===== config.mk =====
export PLATFORM = ihp-sg13g2
export DESIGN_NAME = muldiv_unit
export DESIGN_NICKNAME = d
export VERILOG_FILES = /design/src/rtl/muldiv_pkg.sv /design/src/rtl/muldiv_step.sv /design/src/rtl/muldiv_unit.sv
export SDC_FILE = /design/constraint.sdc
export NUM_CORES = 1
export LEC_CHECK = 0
export ABC_AREA = 1
export BUFFER_PORTS_ARGS = -buffer_cell sg13g2_buf_2
export CAP_MARGIN = 20
export CELL_PAD_IN_SITES_DETAIL_PLACEMENT = 0
export CELL_PAD_IN_SITES_GLOBAL_PLACEMENT = 1
export CORE_MARGIN = 20
export CORE_UTILIZATION = 40
export DETAILED_ROUTE_END_ITERATION = 10
export PLACE_DENSITY_LB_ADDON = 0.15
export SETUP_SLACK_MARGIN = 0.3
export SLEW_MARGIN = 40
export SYNTH_ARGS = -nofsm -noshare
export SYNTH_HDL_FRONTEND = slang
export SYNTH_SLANG_ARGS = --single-unit

===== constraint.sdc =====
create_clock -name clk -period 5 [get_ports clk]
set_input_delay 0.5 -clock clk [delete_from_list [all_inputs] [get_ports clk]]
set_output_delay 0.5 -clock clk [all_outputs]
set_load 0.02 [all_outputs]

===== src/rtl/muldiv_pkg.sv =====
// Shared RV32M multiply/divide definitions: funct3 encodings, FSM states, widths.
// Also used by the decoder that drives start/funct3 into muldiv_unit.
package muldiv_pkg;

    localparam int XLEN = 32;
    localparam int ITER = 32;

    localparam logic [2:0] F3_MUL    = 3'b000;
    localparam logic [2:0] F3_MULH   = 3'b001;
    localparam logic [2:0] F3_MULHSU = 3'b010;
    localparam logic [2:0] F3_MULHU  = 3'b011;
    localparam logic [2:0] F3_DIV    = 3'b100;
    localparam logic [2:0] F3_DIVU   = 3'b101;
    localparam logic [2:0] F3_REM    = 3'b110;
    localparam logic [2:0] F3_REMU   = 3'b111;

    localparam logic [1:0] S_IDLE  = 2'd0;
    localparam logic [1:0] S_CALC  = 2'd1;
    localparam logic [1:0] S_FIXUP = 2'd2;
    localparam logic [1:0] S_DONE  = 2'd3;

endpackage


===== src/rtl/muldiv_step.sv =====
// One combinational iteration on the {hi, lo} accumulator: shift-add for multiply,
// restoring trial-subtract for divide. Zero latency, no flow control.
module muldiv_step #(
    parameter int XLEN = 32
) (
    input  logic              div_i,
    input  logic [2*XLEN-1:0] acc_i,
    input  logic [XLEN-1:0]   opnd_i,
    output logic [2*XLEN-1:0] acc_o
);

    logic [XLEN:0] sum;
    logic [XLEN:0] shl_hi;
    logic [XLEN:0] trial;

    always_comb begin
        sum    = {1'b0, acc_i[2*XLEN-1:XLEN]} + (acc_i[0] ? {1'b0, opnd_i} : '0);
        shl_hi = acc_i[2*XLEN-1:XLEN-1];
        trial  = shl_hi - {1'b0, opnd_i};
        acc_o  = acc_i;
        if (div_i) begin
            // Borrow out of bit XLEN means the shifted remainder was smaller than the divisor.
            if (!trial[XLEN]) begin
                acc_o = {trial[XLEN-1:0], acc_i[XLEN-2:0], 1'b1};
            end else begin
                acc_o = {shl_hi[XLEN-1:0], acc_i[XLEN-2:0], 1'b0};
            end
        end else begin
            acc_o = {sum, acc_i[XLEN-1:1]};
        end
    end

endmodule


===== src/rtl/muldiv_unit.sv =====
// Iterative RV32M mul/div: 34-cycle start-to-done, 1 cycle for div-by-zero/overflow.
// Core stalls on busy; start is only sampled in IDLE/DONE and never queued.
module muldiv_unit
    import muldiv_pkg::*;
#(
    parameter int XLEN  = 32,
    parameter int CNT_W = 6
) (
    input  logic            clk,
    input  logic            rst,
    input  logic            start,
    input  logic [2:0]      funct3,
    input  logic [XLEN-1:0] op_a,
    input  logic [XLEN-1:0] op_b,
    input  logic [4:0]      rd_in,
    output logic            busy,
    output logic            done,
    output logic [XLEN-1:0] result,
    output logic [4:0]      rd_out
);

    if (XLEN != 32) begin : g_bad_xlen
        $error("muldiv_unit supports XLEN=32 only");
    end
    if ((2 ** CNT_W) <= XLEN) begin : g_bad_cnt
        $error("muldiv_unit CNT_W too narrow for XLEN iterations");
    end

    logic [1:0]        state_q,   state_d;
    logic [CNT_W-1:0]  cnt_q,     cnt_d;
    logic [2*XLEN-1:0] acc_q,     acc_d;
    logic [XLEN-1:0]   opb_q,     opb_d;
    logic [2:0]        f3_q,      f3_d;
    logic              neg_a_q,   neg_a_d;
    logic              neg_b_q,   neg_b_d;
    logic [4:0]        rd_lat_q,  rd_lat_d;
    logic [4:0]        rd_out_q,  rd_out_d;
    logic [XLEN-1:0]   result_q,  result_d;

    logic              accept;
    logic              sgn_a_op, sgn_b_op, neg_a, neg_b;
    logic [XLEN-1:0]   abs_a, abs_b;
    logic              div_zero, div_ovf;
    logic [XLEN-1:0]   spec_res;
    logic [2*XLEN-1:0] step_acc;
    logic [2*XLEN-1:0] prod;
    logic [XLEN-1:0]   quot, rem, fix_res;

    muldiv_step #(.XLEN(XLEN)) u_step (
        .div_i  (f3_q[2]),
        .acc_i  (acc_q),
        .opnd_i (opb_q),
        .acc_o  (step_acc)
    );

    always_comb begin
        accept   = start && ((state_q == S_IDLE) || (state_q == S_DONE));
        sgn_a_op = (funct3 == F3_MULH) || (funct3 == F3_MULHSU) ||
                   (funct3 == F3_DIV)  || (funct3 == F3_REM);
        sgn_b_op = (funct3 == F3_MULH) || (funct3 == F3_DIV) || (funct3 == F3_REM);
        neg_a    = sgn_a_op && op_a[XLEN-1];
        neg_b    = sgn_b_op && op_b[XLEN-1];
        abs_a    = neg_a ? -op_a : op_a;
        abs_b    = neg_b ? -op_b : op_b;
        div_zero = funct3[2] && (op_b == '0);
        div_ovf  = ((funct3 == F3_DIV) || (funct3 == F3_REM)) &&
                   (op_a == {1'b1, {(XLEN-1){1'b0}}}) && (op_b == '1);
        if (div_zero) begin
            spec_res = funct3[1] ? op_a : '1;
        end else begin
            spec_res = funct3[1] ? '0 : {1'b1, {(XLEN-1){1'b0}}};
        end
    end

    // Sign correction on the unsigned magnitudes left in the accumulator.
    always_comb begin
        prod = (neg_a_q ^ neg_b_q) ? -acc_q : acc_q;
        quot = acc_q[XLEN-1:0];
        rem  = acc_q[2*XLEN-1:XLEN];
        if (!f3_q[2]) begin
            fix_res = (f3_q == F3_MUL) ? prod[XLEN-1:0] : prod[2*XLEN-1:XLEN];
        end else if (f3_q[1]) begin
            fix_res = neg_a_q ? -rem : rem;
        end else begin
            fix_res = (neg_a_q ^ neg_b_q) ? -quot : quot;
        end
    end

    always_comb begin
        state_d  = state_q;
        cnt_d    = cnt_q;
        acc_d    = acc_q;
        opb_d    = opb_q;
        f3_d     = f3_q;
        neg_a_d  = neg_a_q;
        neg_b_d  = neg_b_q;
        rd_lat_d = rd_lat_q;
        rd_out_d = rd_out_q;
        result_d = result_q;
        case (state_q)
            S_CALC: begin
                acc_d = step_acc;
                cnt_d = cnt_q + 1'b1;
                if (cnt_q == CNT_W'(ITER - 1)) begin
                    cnt_d   = '0;
                    state_d = S_FIXUP;
                end
            end
            S_FIXUP: begin
                result_d = fix_res;
                rd_out_d = rd_lat_q;
                state_d  = S_DONE;
            end
            S_DONE:  state_d = S_IDLE;
            default: state_d = S_IDLE;
        endcase
        if (accept) begin
            f3_d     = funct3;
            rd_lat_d = rd_in;
            neg_a_d  = neg_a;
            neg_b_d  = neg_b;
            opb_d    = abs_b;
            acc_d    = {{XLEN{1'b0}}, abs_a};
            cnt_d    = '0;
            if (div_zero || div_ovf) begin
                result_d = spec_res;
                rd_out_d = rd_in;
                state_d  = S_DONE;
            end else begin
                state_d  = S_CALC;
            end
        end
    end

    always_ff @(posedge clk) begin
        if (rst) begin
            state_q  <= S_IDLE;
            cnt_q    <= '0;
            acc_q    <= '0;
            opb_q    <= '0;
            f3_q     <= '0;
            neg_a_q  <= 1'b0;
            neg_b_q  <= 1'b0;
            rd_lat_q <= '0;
            rd_out_q <= '0;
            result_q <= '0;
        end else begin
            state_q  <= state_d;
            cnt_q    <= cnt_d;
            acc_q    <= acc_d;
            opb_q    <= opb_d;
            f3_q     <= f3_d;
            neg_a_q  <= neg_a_d;
            neg_b_q  <= neg_b_d;
            rd_lat_q <= rd_lat_d;
            rd_out_q <= rd_out_d;
            result_q <= result_d;
        end
    end

    assign busy   = (state_q == S_CALC) || (state_q == S_FIXUP);
    assign done   = (state_q == S_DONE);
    assign result = result_q;
    assign rd_out = rd_out_q;

endmodule


-- Yosys cells after proc, flatten, opt, wreduce, memory -nomap -nowiden
Index checks and enable logic that the tools add are counted.
- bits in registers: 151
- output and inout port bits: 39
- logic and storage cells: 78
- muxes and demuxes: 27
- equal/unequal tests: 11
- reduce and logical (&&, ||, !) cells: 20
- bitwise logic cells: 1
- add/subtract/negate cells: 8
- operator list (kind ; count):
    32-bit 2-to-1 mux ; 16
    64-bit 2-to-1 mux ; 3
    32-bit negation ; 4
    32-bit equality test, second input constant ; 2
    64-bit negation ; 1
    32-bit by 32-bit adder with 33-bit output ; 1
    33-bit by 32-bit subtractor with 33-bit output ; 1
    32-bit logical NOT ; 1
    5-bit 2-to-1 mux ; 3
    1-bit logical OR ; 9
    6-bit by 1-bit adder with 6-bit output, second input constant ; 1
    3-bit equality test, second input constant ; 2
    6-bit by 5-bit equality test with 1-bit output, second input constant ; 1
    1-bit logical AND ; 6
    2-bit 2-to-1 mux ; 3
    6-bit 2-to-1 mux ; 1
    2-bit equality test, second input constant ; 2
    2-bit one-hot mux with 2 select lines ; 1
    3-bit by 1-bit equality test with 1-bit output, second input constant ; 1
    3-bit by 2-bit equality test with 1-bit output, second input constant ; 1
    3-bit logical NOT ; 1
    3-bit inequality test, second input constant ; 1
    2-bit by 1-bit equality test with 1-bit output, second input constant ; 1
    2-bit logical NOT ; 1
    other kinds (3) ; 3

-- Logic depth before layout (Yosys ltp)
- depth in word-level cells: 7
- depth in mapped cells: 44

-- Cells and area by module
A second synthesis with hierarchy kept.
- cells, all modules: 2474
- area, all modules: 27481.0 um^2
- by module, submodules not included (module ; instances ; area each (um^2) ; cells each):
    muldiv_unit ; 1 ; 20695.7 ; 1695
    muldiv_step ; 1 ; 6785.3 ; 779

-- Worst setup path after synthesis
OpenSTA, ideal clock, no wires.
- path kind: in2reg
- start point: input port op_a[0]
- end point: register result_q[20], in the netlist result[20]
- path buffers: 5
- library setup time: 0.127 ns
- required time: 4.873 ns
- arrival: 3.452 ns
- setup slack: 1.421 ns
- stages on the path: 37
- cell sequence: inv_1 -> nand3b_1 -> or2_1 -> buf_1 -> nor3_1 -> nand3_1 -> or2_1 -> buf_1 -> nor3_1 -> inv_1 -> nor2_1 -> nand2b_1 -> nor2_1 -> inv_1 -> nor2_1 -> inv_1 -> nor3_2 -> nand2b_1 -> nor3_2 -> inv_1 -> nor2_2 -> nand3b_1 -> buf_2 -> nor3_2 -> inv_1 -> nor3_2 -> nand2b_1 -> or3_1 -> nor3_2 -> nand4_1 -> nand2_2 -> buf_8 -> inv_8 -> buf_4 -> a21oi_1 -> a21o_1 -> a21oi_1
- word-level cells in the longest chain between the ends: 6
- ends and longest elaborated chain (element ; RTL line ; RTL):
    start, declared ; muldiv_unit.sv:13 ; input logic [XLEN-1:0] op_a,
    32-bit equality test ; muldiv_unit.sv:67 ; (op_a == {1'b1, {(XLEN-1){1'b0}}}) && (op_b == '1);
    1-bit logical AND ; muldiv_unit.sv:66 ; div_ovf = ((funct3 == F3_DIV) || (funct3 == F3_REM)) &&
    1-bit logical AND ; muldiv_unit.sv:67 ;
    1-bit logical OR ; muldiv_unit.sv:125 ; if (div_zero || div_ovf) begin
    32-bit 2-to-1 mux ; muldiv_unit.sv:125 ;
    32-bit 2-to-1 mux ; muldiv_unit.sv:117 ; if (accept) begin
    end signal, assigned ; muldiv_unit.sv:157 ; result_q <= result_d;
    end, declared ; muldiv_unit.sv:38 ; logic [XLEN-1:0] result_q, result_d;
Every way passes these cells.
A chain may end at the register's enable or synchronous reset.

-- Final worst setup path
- start point: register acc_q[31]
- end point: register acc_q[32]
- word-level cells in the longest chain between the ends: 3
- ends and longest elaborated chain (element ; RTL line ; RTL):
    start, declared ; muldiv_unit.sv:31 ; logic [2*XLEN-1:0] acc_q, acc_d;
    start signal, assigned ; muldiv_unit.sv:139 ; acc_q <= '0;
    start signal, assigned ; muldiv_unit.sv:150 ; acc_q <= acc_d;
    33-bit by 32-bit subtractor with 33-bit output ; muldiv_step.sv:19 ; trial = shl_hi - {1'b0, opnd_i};
    64-bit 2-to-1 mux * ; muldiv_step.sv:23 ; if (!trial[XLEN]) begin
    64-bit 2-to-1 mux * ; muldiv_step.sv:21 ; if (div_i) begin
Mark *: on every way between the ends. The rest lies on a longest branch, timed or not.

==> impl_metrics.py <==
metrics = {
    "status": {
        "status": "finished with violations",
        "violations": "max-fanout violations",
    },
    "power": {
        "total_power_mw": 4.91,
        "vdd_drop_max_uv": 4840,
        "p_per_area_nw_per_um2": 165,
        "power_leakage_nw": 2310,
    },
    "final_layout": {
        "layout-drive-gt1-share_pct": 8.17,
        "syn_to_final_growth_pct": 12.1,
        "fin_area_um2": 29800,
        "diodes": 0,
        "fin_nets": 2699,
        "stdcell_count": 2631,
        "post-route-util_pct": 45.7,
    },
    "logic_synthesis": {
        "synth_compound_area_share_pct": 25.9,
        "ys_seq_area_share_pct": 27.8,
        "synthCells": 2346,
        "yosys.area_share.simple_pct": 27.4,
        "synth.avg_cell_area_um2": 11.3,
        "synth_ff_type": "dfrbpq_1",
        "ys_seq_elements": 151,
        "synth_cell_types": 38,
        "synth_comb_area_leader": "simple AND/OR/NAND/NOR gates",
        "netlist_area_um2": 26600,
        "synthXorXnorAreaFrac_pct": 7.31,
        "ys_warn_count": 1,
        "synth.area.mux_share_pct": 0.0682,
    },
    "clock_tree": {
        "clk_path_buf_depth": 3,
        "cts_resized": 0,
        "clock_sinks": 151,
        "clockRootBuffer": "buf_8",
        "numCtsBuffers": 49,
        "cts_tree": "built",
        "cts.clk_slew.worst_paths_ps": 30,
        "cts_max_level": 5,
        "clk_latency_ps": 400,
    },
    "timing": {
        "rsz0062_at_grt": "no",
        "maxSlewHeadroom_pct": 78.2,
        "finalSetupViolations": 0,
        "fin_crit_sh_pct": 85.2,
        "fmaxAchievable_mhz": 235,
        "finalClockSkew_ps": 26.8,
        "tightestPinTransition_ps": 546,
        "drv_fanout": 1,
        "slew_viol_final": 0,
        "hold_viol": 0,
        "hold_slack_ps": 285,
        "tns_ps": 0,
        "min_period_ps": 4260,
        "setup_ws_ps": 742,
    },
    "placement": {
        "dp_hpwl_mm": 60.7,
        "dpl_worst_slack_ps": 421,
        "dp.cells": 2569,
        "gp_congestion": 0.533,
        "place_area_um2": 28300,
        "port_buffers": 113,
    },
    "drt": {
        "wl_metal3_mm": 34.5,
        "num_vias": 16200,
        "dr_wl_metal4_mm": 3.11,
        "vias_per_cell": 6.16,
        "wl_metal2_mm": 35.8,
        "drc": 0,
        "drt_iter0_markers": 983,
        "routed_wl_mm": 73.5,
        "wl_per_cell_um": 27.9,
        "drtPass1Iterations": 5,
        "ant_nets": 0,
    },
    "floorplanning": {
        "coreArea_um2": 65300,
        "tap_cells": 0,
        "die_h_um": 298,
        "std_cell_rows": 67,
        "die_area_um2": 88800,
        "die_w_um": 298,
        "initial_core_util_pct": 40.8,
        "num_io_pins": 114,
    },
    "grt": {
        "grt_usage_pct": 10.8,
        "grt-ovfl-total": 0,
        "grt_pass1_wl_mm": 111,
        "grt_pass1_vias": 16200,
        "grt_max_degree": 17,
        "antenna_found_initial": 0,
    },
    "critical_path": {
        "ff2ff_path_depth": 42,
        "crit_arrival_ps": 4510,
        "timing.critical_path.mode_cell": "nand2_1",
        "critPathCaptureType": "register",
        "worst-setup-path-type": "register to register",
        "cp-start-kind": "register",
        "critPathSlowestCell": "dfrbpq_1",
        "required_ps": 5260,
        "worstPathMaxFanout": 8,
        "slowest_delay_ps": 230,
    },
    "hold_path": {
        "hold_class": "input pin to register",
        "hold_depth": 3,
    },
    "job": {
        "max_cap_viol_count": 0,
    },
}
## kinds of logic after synthesis
family	Yosys count
XOR/XNOR	134
flip-flops	151
buffers and inverters	443
multiplexers	1
other	1
AND/OR/NAND/NOR	888
AO/OA/AOI/OAI	728
## worst max-delay path, delay by kind of cell, from the launching register on
family          cells  cell delay, ps
simple gates       36            3030
flops               1             230
xor+xnor            1              80
compound gates      2             200
buf+inv             3             550
## routing by layer
layer	share of wire (%)	global-route usage [%]
Metal5	0.031	0
Metal4	4.2	0.0915
Metal3	47	18.4
Metal2	49	25.1
## synthesized netlist by cell type, types with 11 or more instances
master	count	area, um2
a21o_1	19	241
a21oi_1	349	3170
a221oi_1	19	276
a22oi_1	62	673
buf_1	189	1370
buf_2	17	154
dfrbpq_1	151	7400
inv_1	209	1140
inv_2	11	79.8
nand2_1	338	2450
nand2b_1	55	499
nand3_1	101	916
nand4_1	15	163
nor2_1	213	1550
nor2_2	13	142
nor2b_1	30	272
nor3_1	72	653
nor3_2	11	180
o21ai_1	278	2520
xnor2_1	109	1580
xor2_1	25	363
## flip-flops by register name, indices dropped and copies added (netlist names)
name / cells
acc_q: 64
opb_q: 32
result: 32
cnt_q: 6
rd_lat_q: 5
rd_out: 5
f3_q: 3
state_q: 2
neg_a_q: 1
neg_b_q: 1
## layout by cell type (no fill, tap or decap), types with 2 or more instances in the layout
cell	n
a21oi_1	349
nand2_1	338
o21ai_1	278
inv_1	218
nor2_1	213
buf_1	182
dfrbpq_1	151
tiehi	151
buf_2	114
xnor2_1	109
nand3_1	101
nor3_1	72
a22oi_1	62
nand2b_1	55
buf_8	33
nor2b_1	30
xor2_1	25
a21o_1	19
a221oi_1	19
buf_16	16
nand4_1	15
nor2_2	13
inv_2	11
nor3_2	11
nand2_2	8
nand3b_1	8
and2_1	7
and3_1	6
nand2b_2	4
nor4_1	4
or2_1	2
## power breakdown
part | switching (mW) | internal [mW]
clock network | 0.461 | 0.956
logic | 1.00 | 0.496
registers | 0.145 | 1.85
## area by class of cell
class                           instances  area [um2]
Fill cell                            4210       35400
Inverter                              223        1280
Clock inverter                          9        49.0
Timing Repair Buffer                  297        2370
Multi-Input combinational cell       1751       16100
Clock buffer                           49        1500
Sequential cell                       151        7400
Tie cell                              151        1100
## worst paths after layout
check	from	end	slack, ps
worst max-delay path	acc_q[31]$_SDFFE_PP0P_	acc_q[32]$_SDFFE_PP0P_	740
worst min-delay path	rd_in[3]	rd_lat_q[3]$_SDFFE_PP0P_	290
worst max register to register	acc_q[31]$_SDFFE_PP0P_	acc_q[32]$_SDFFE_PP0P_	740
worst min register to register	cnt_q[5]$_SDFFE_PP0P_	cnt_q[5]$_SDFFE_PP0P_	290
## what timing repair did
item / 4_1_cts / 5_1_grt
setup buffers: 0 / 4
hold endpoints to repair: 0 / 0
hold buffers: 0 / 0
setup endpoints to repair: 0 / 1
(Power assumes the default switching activity.)
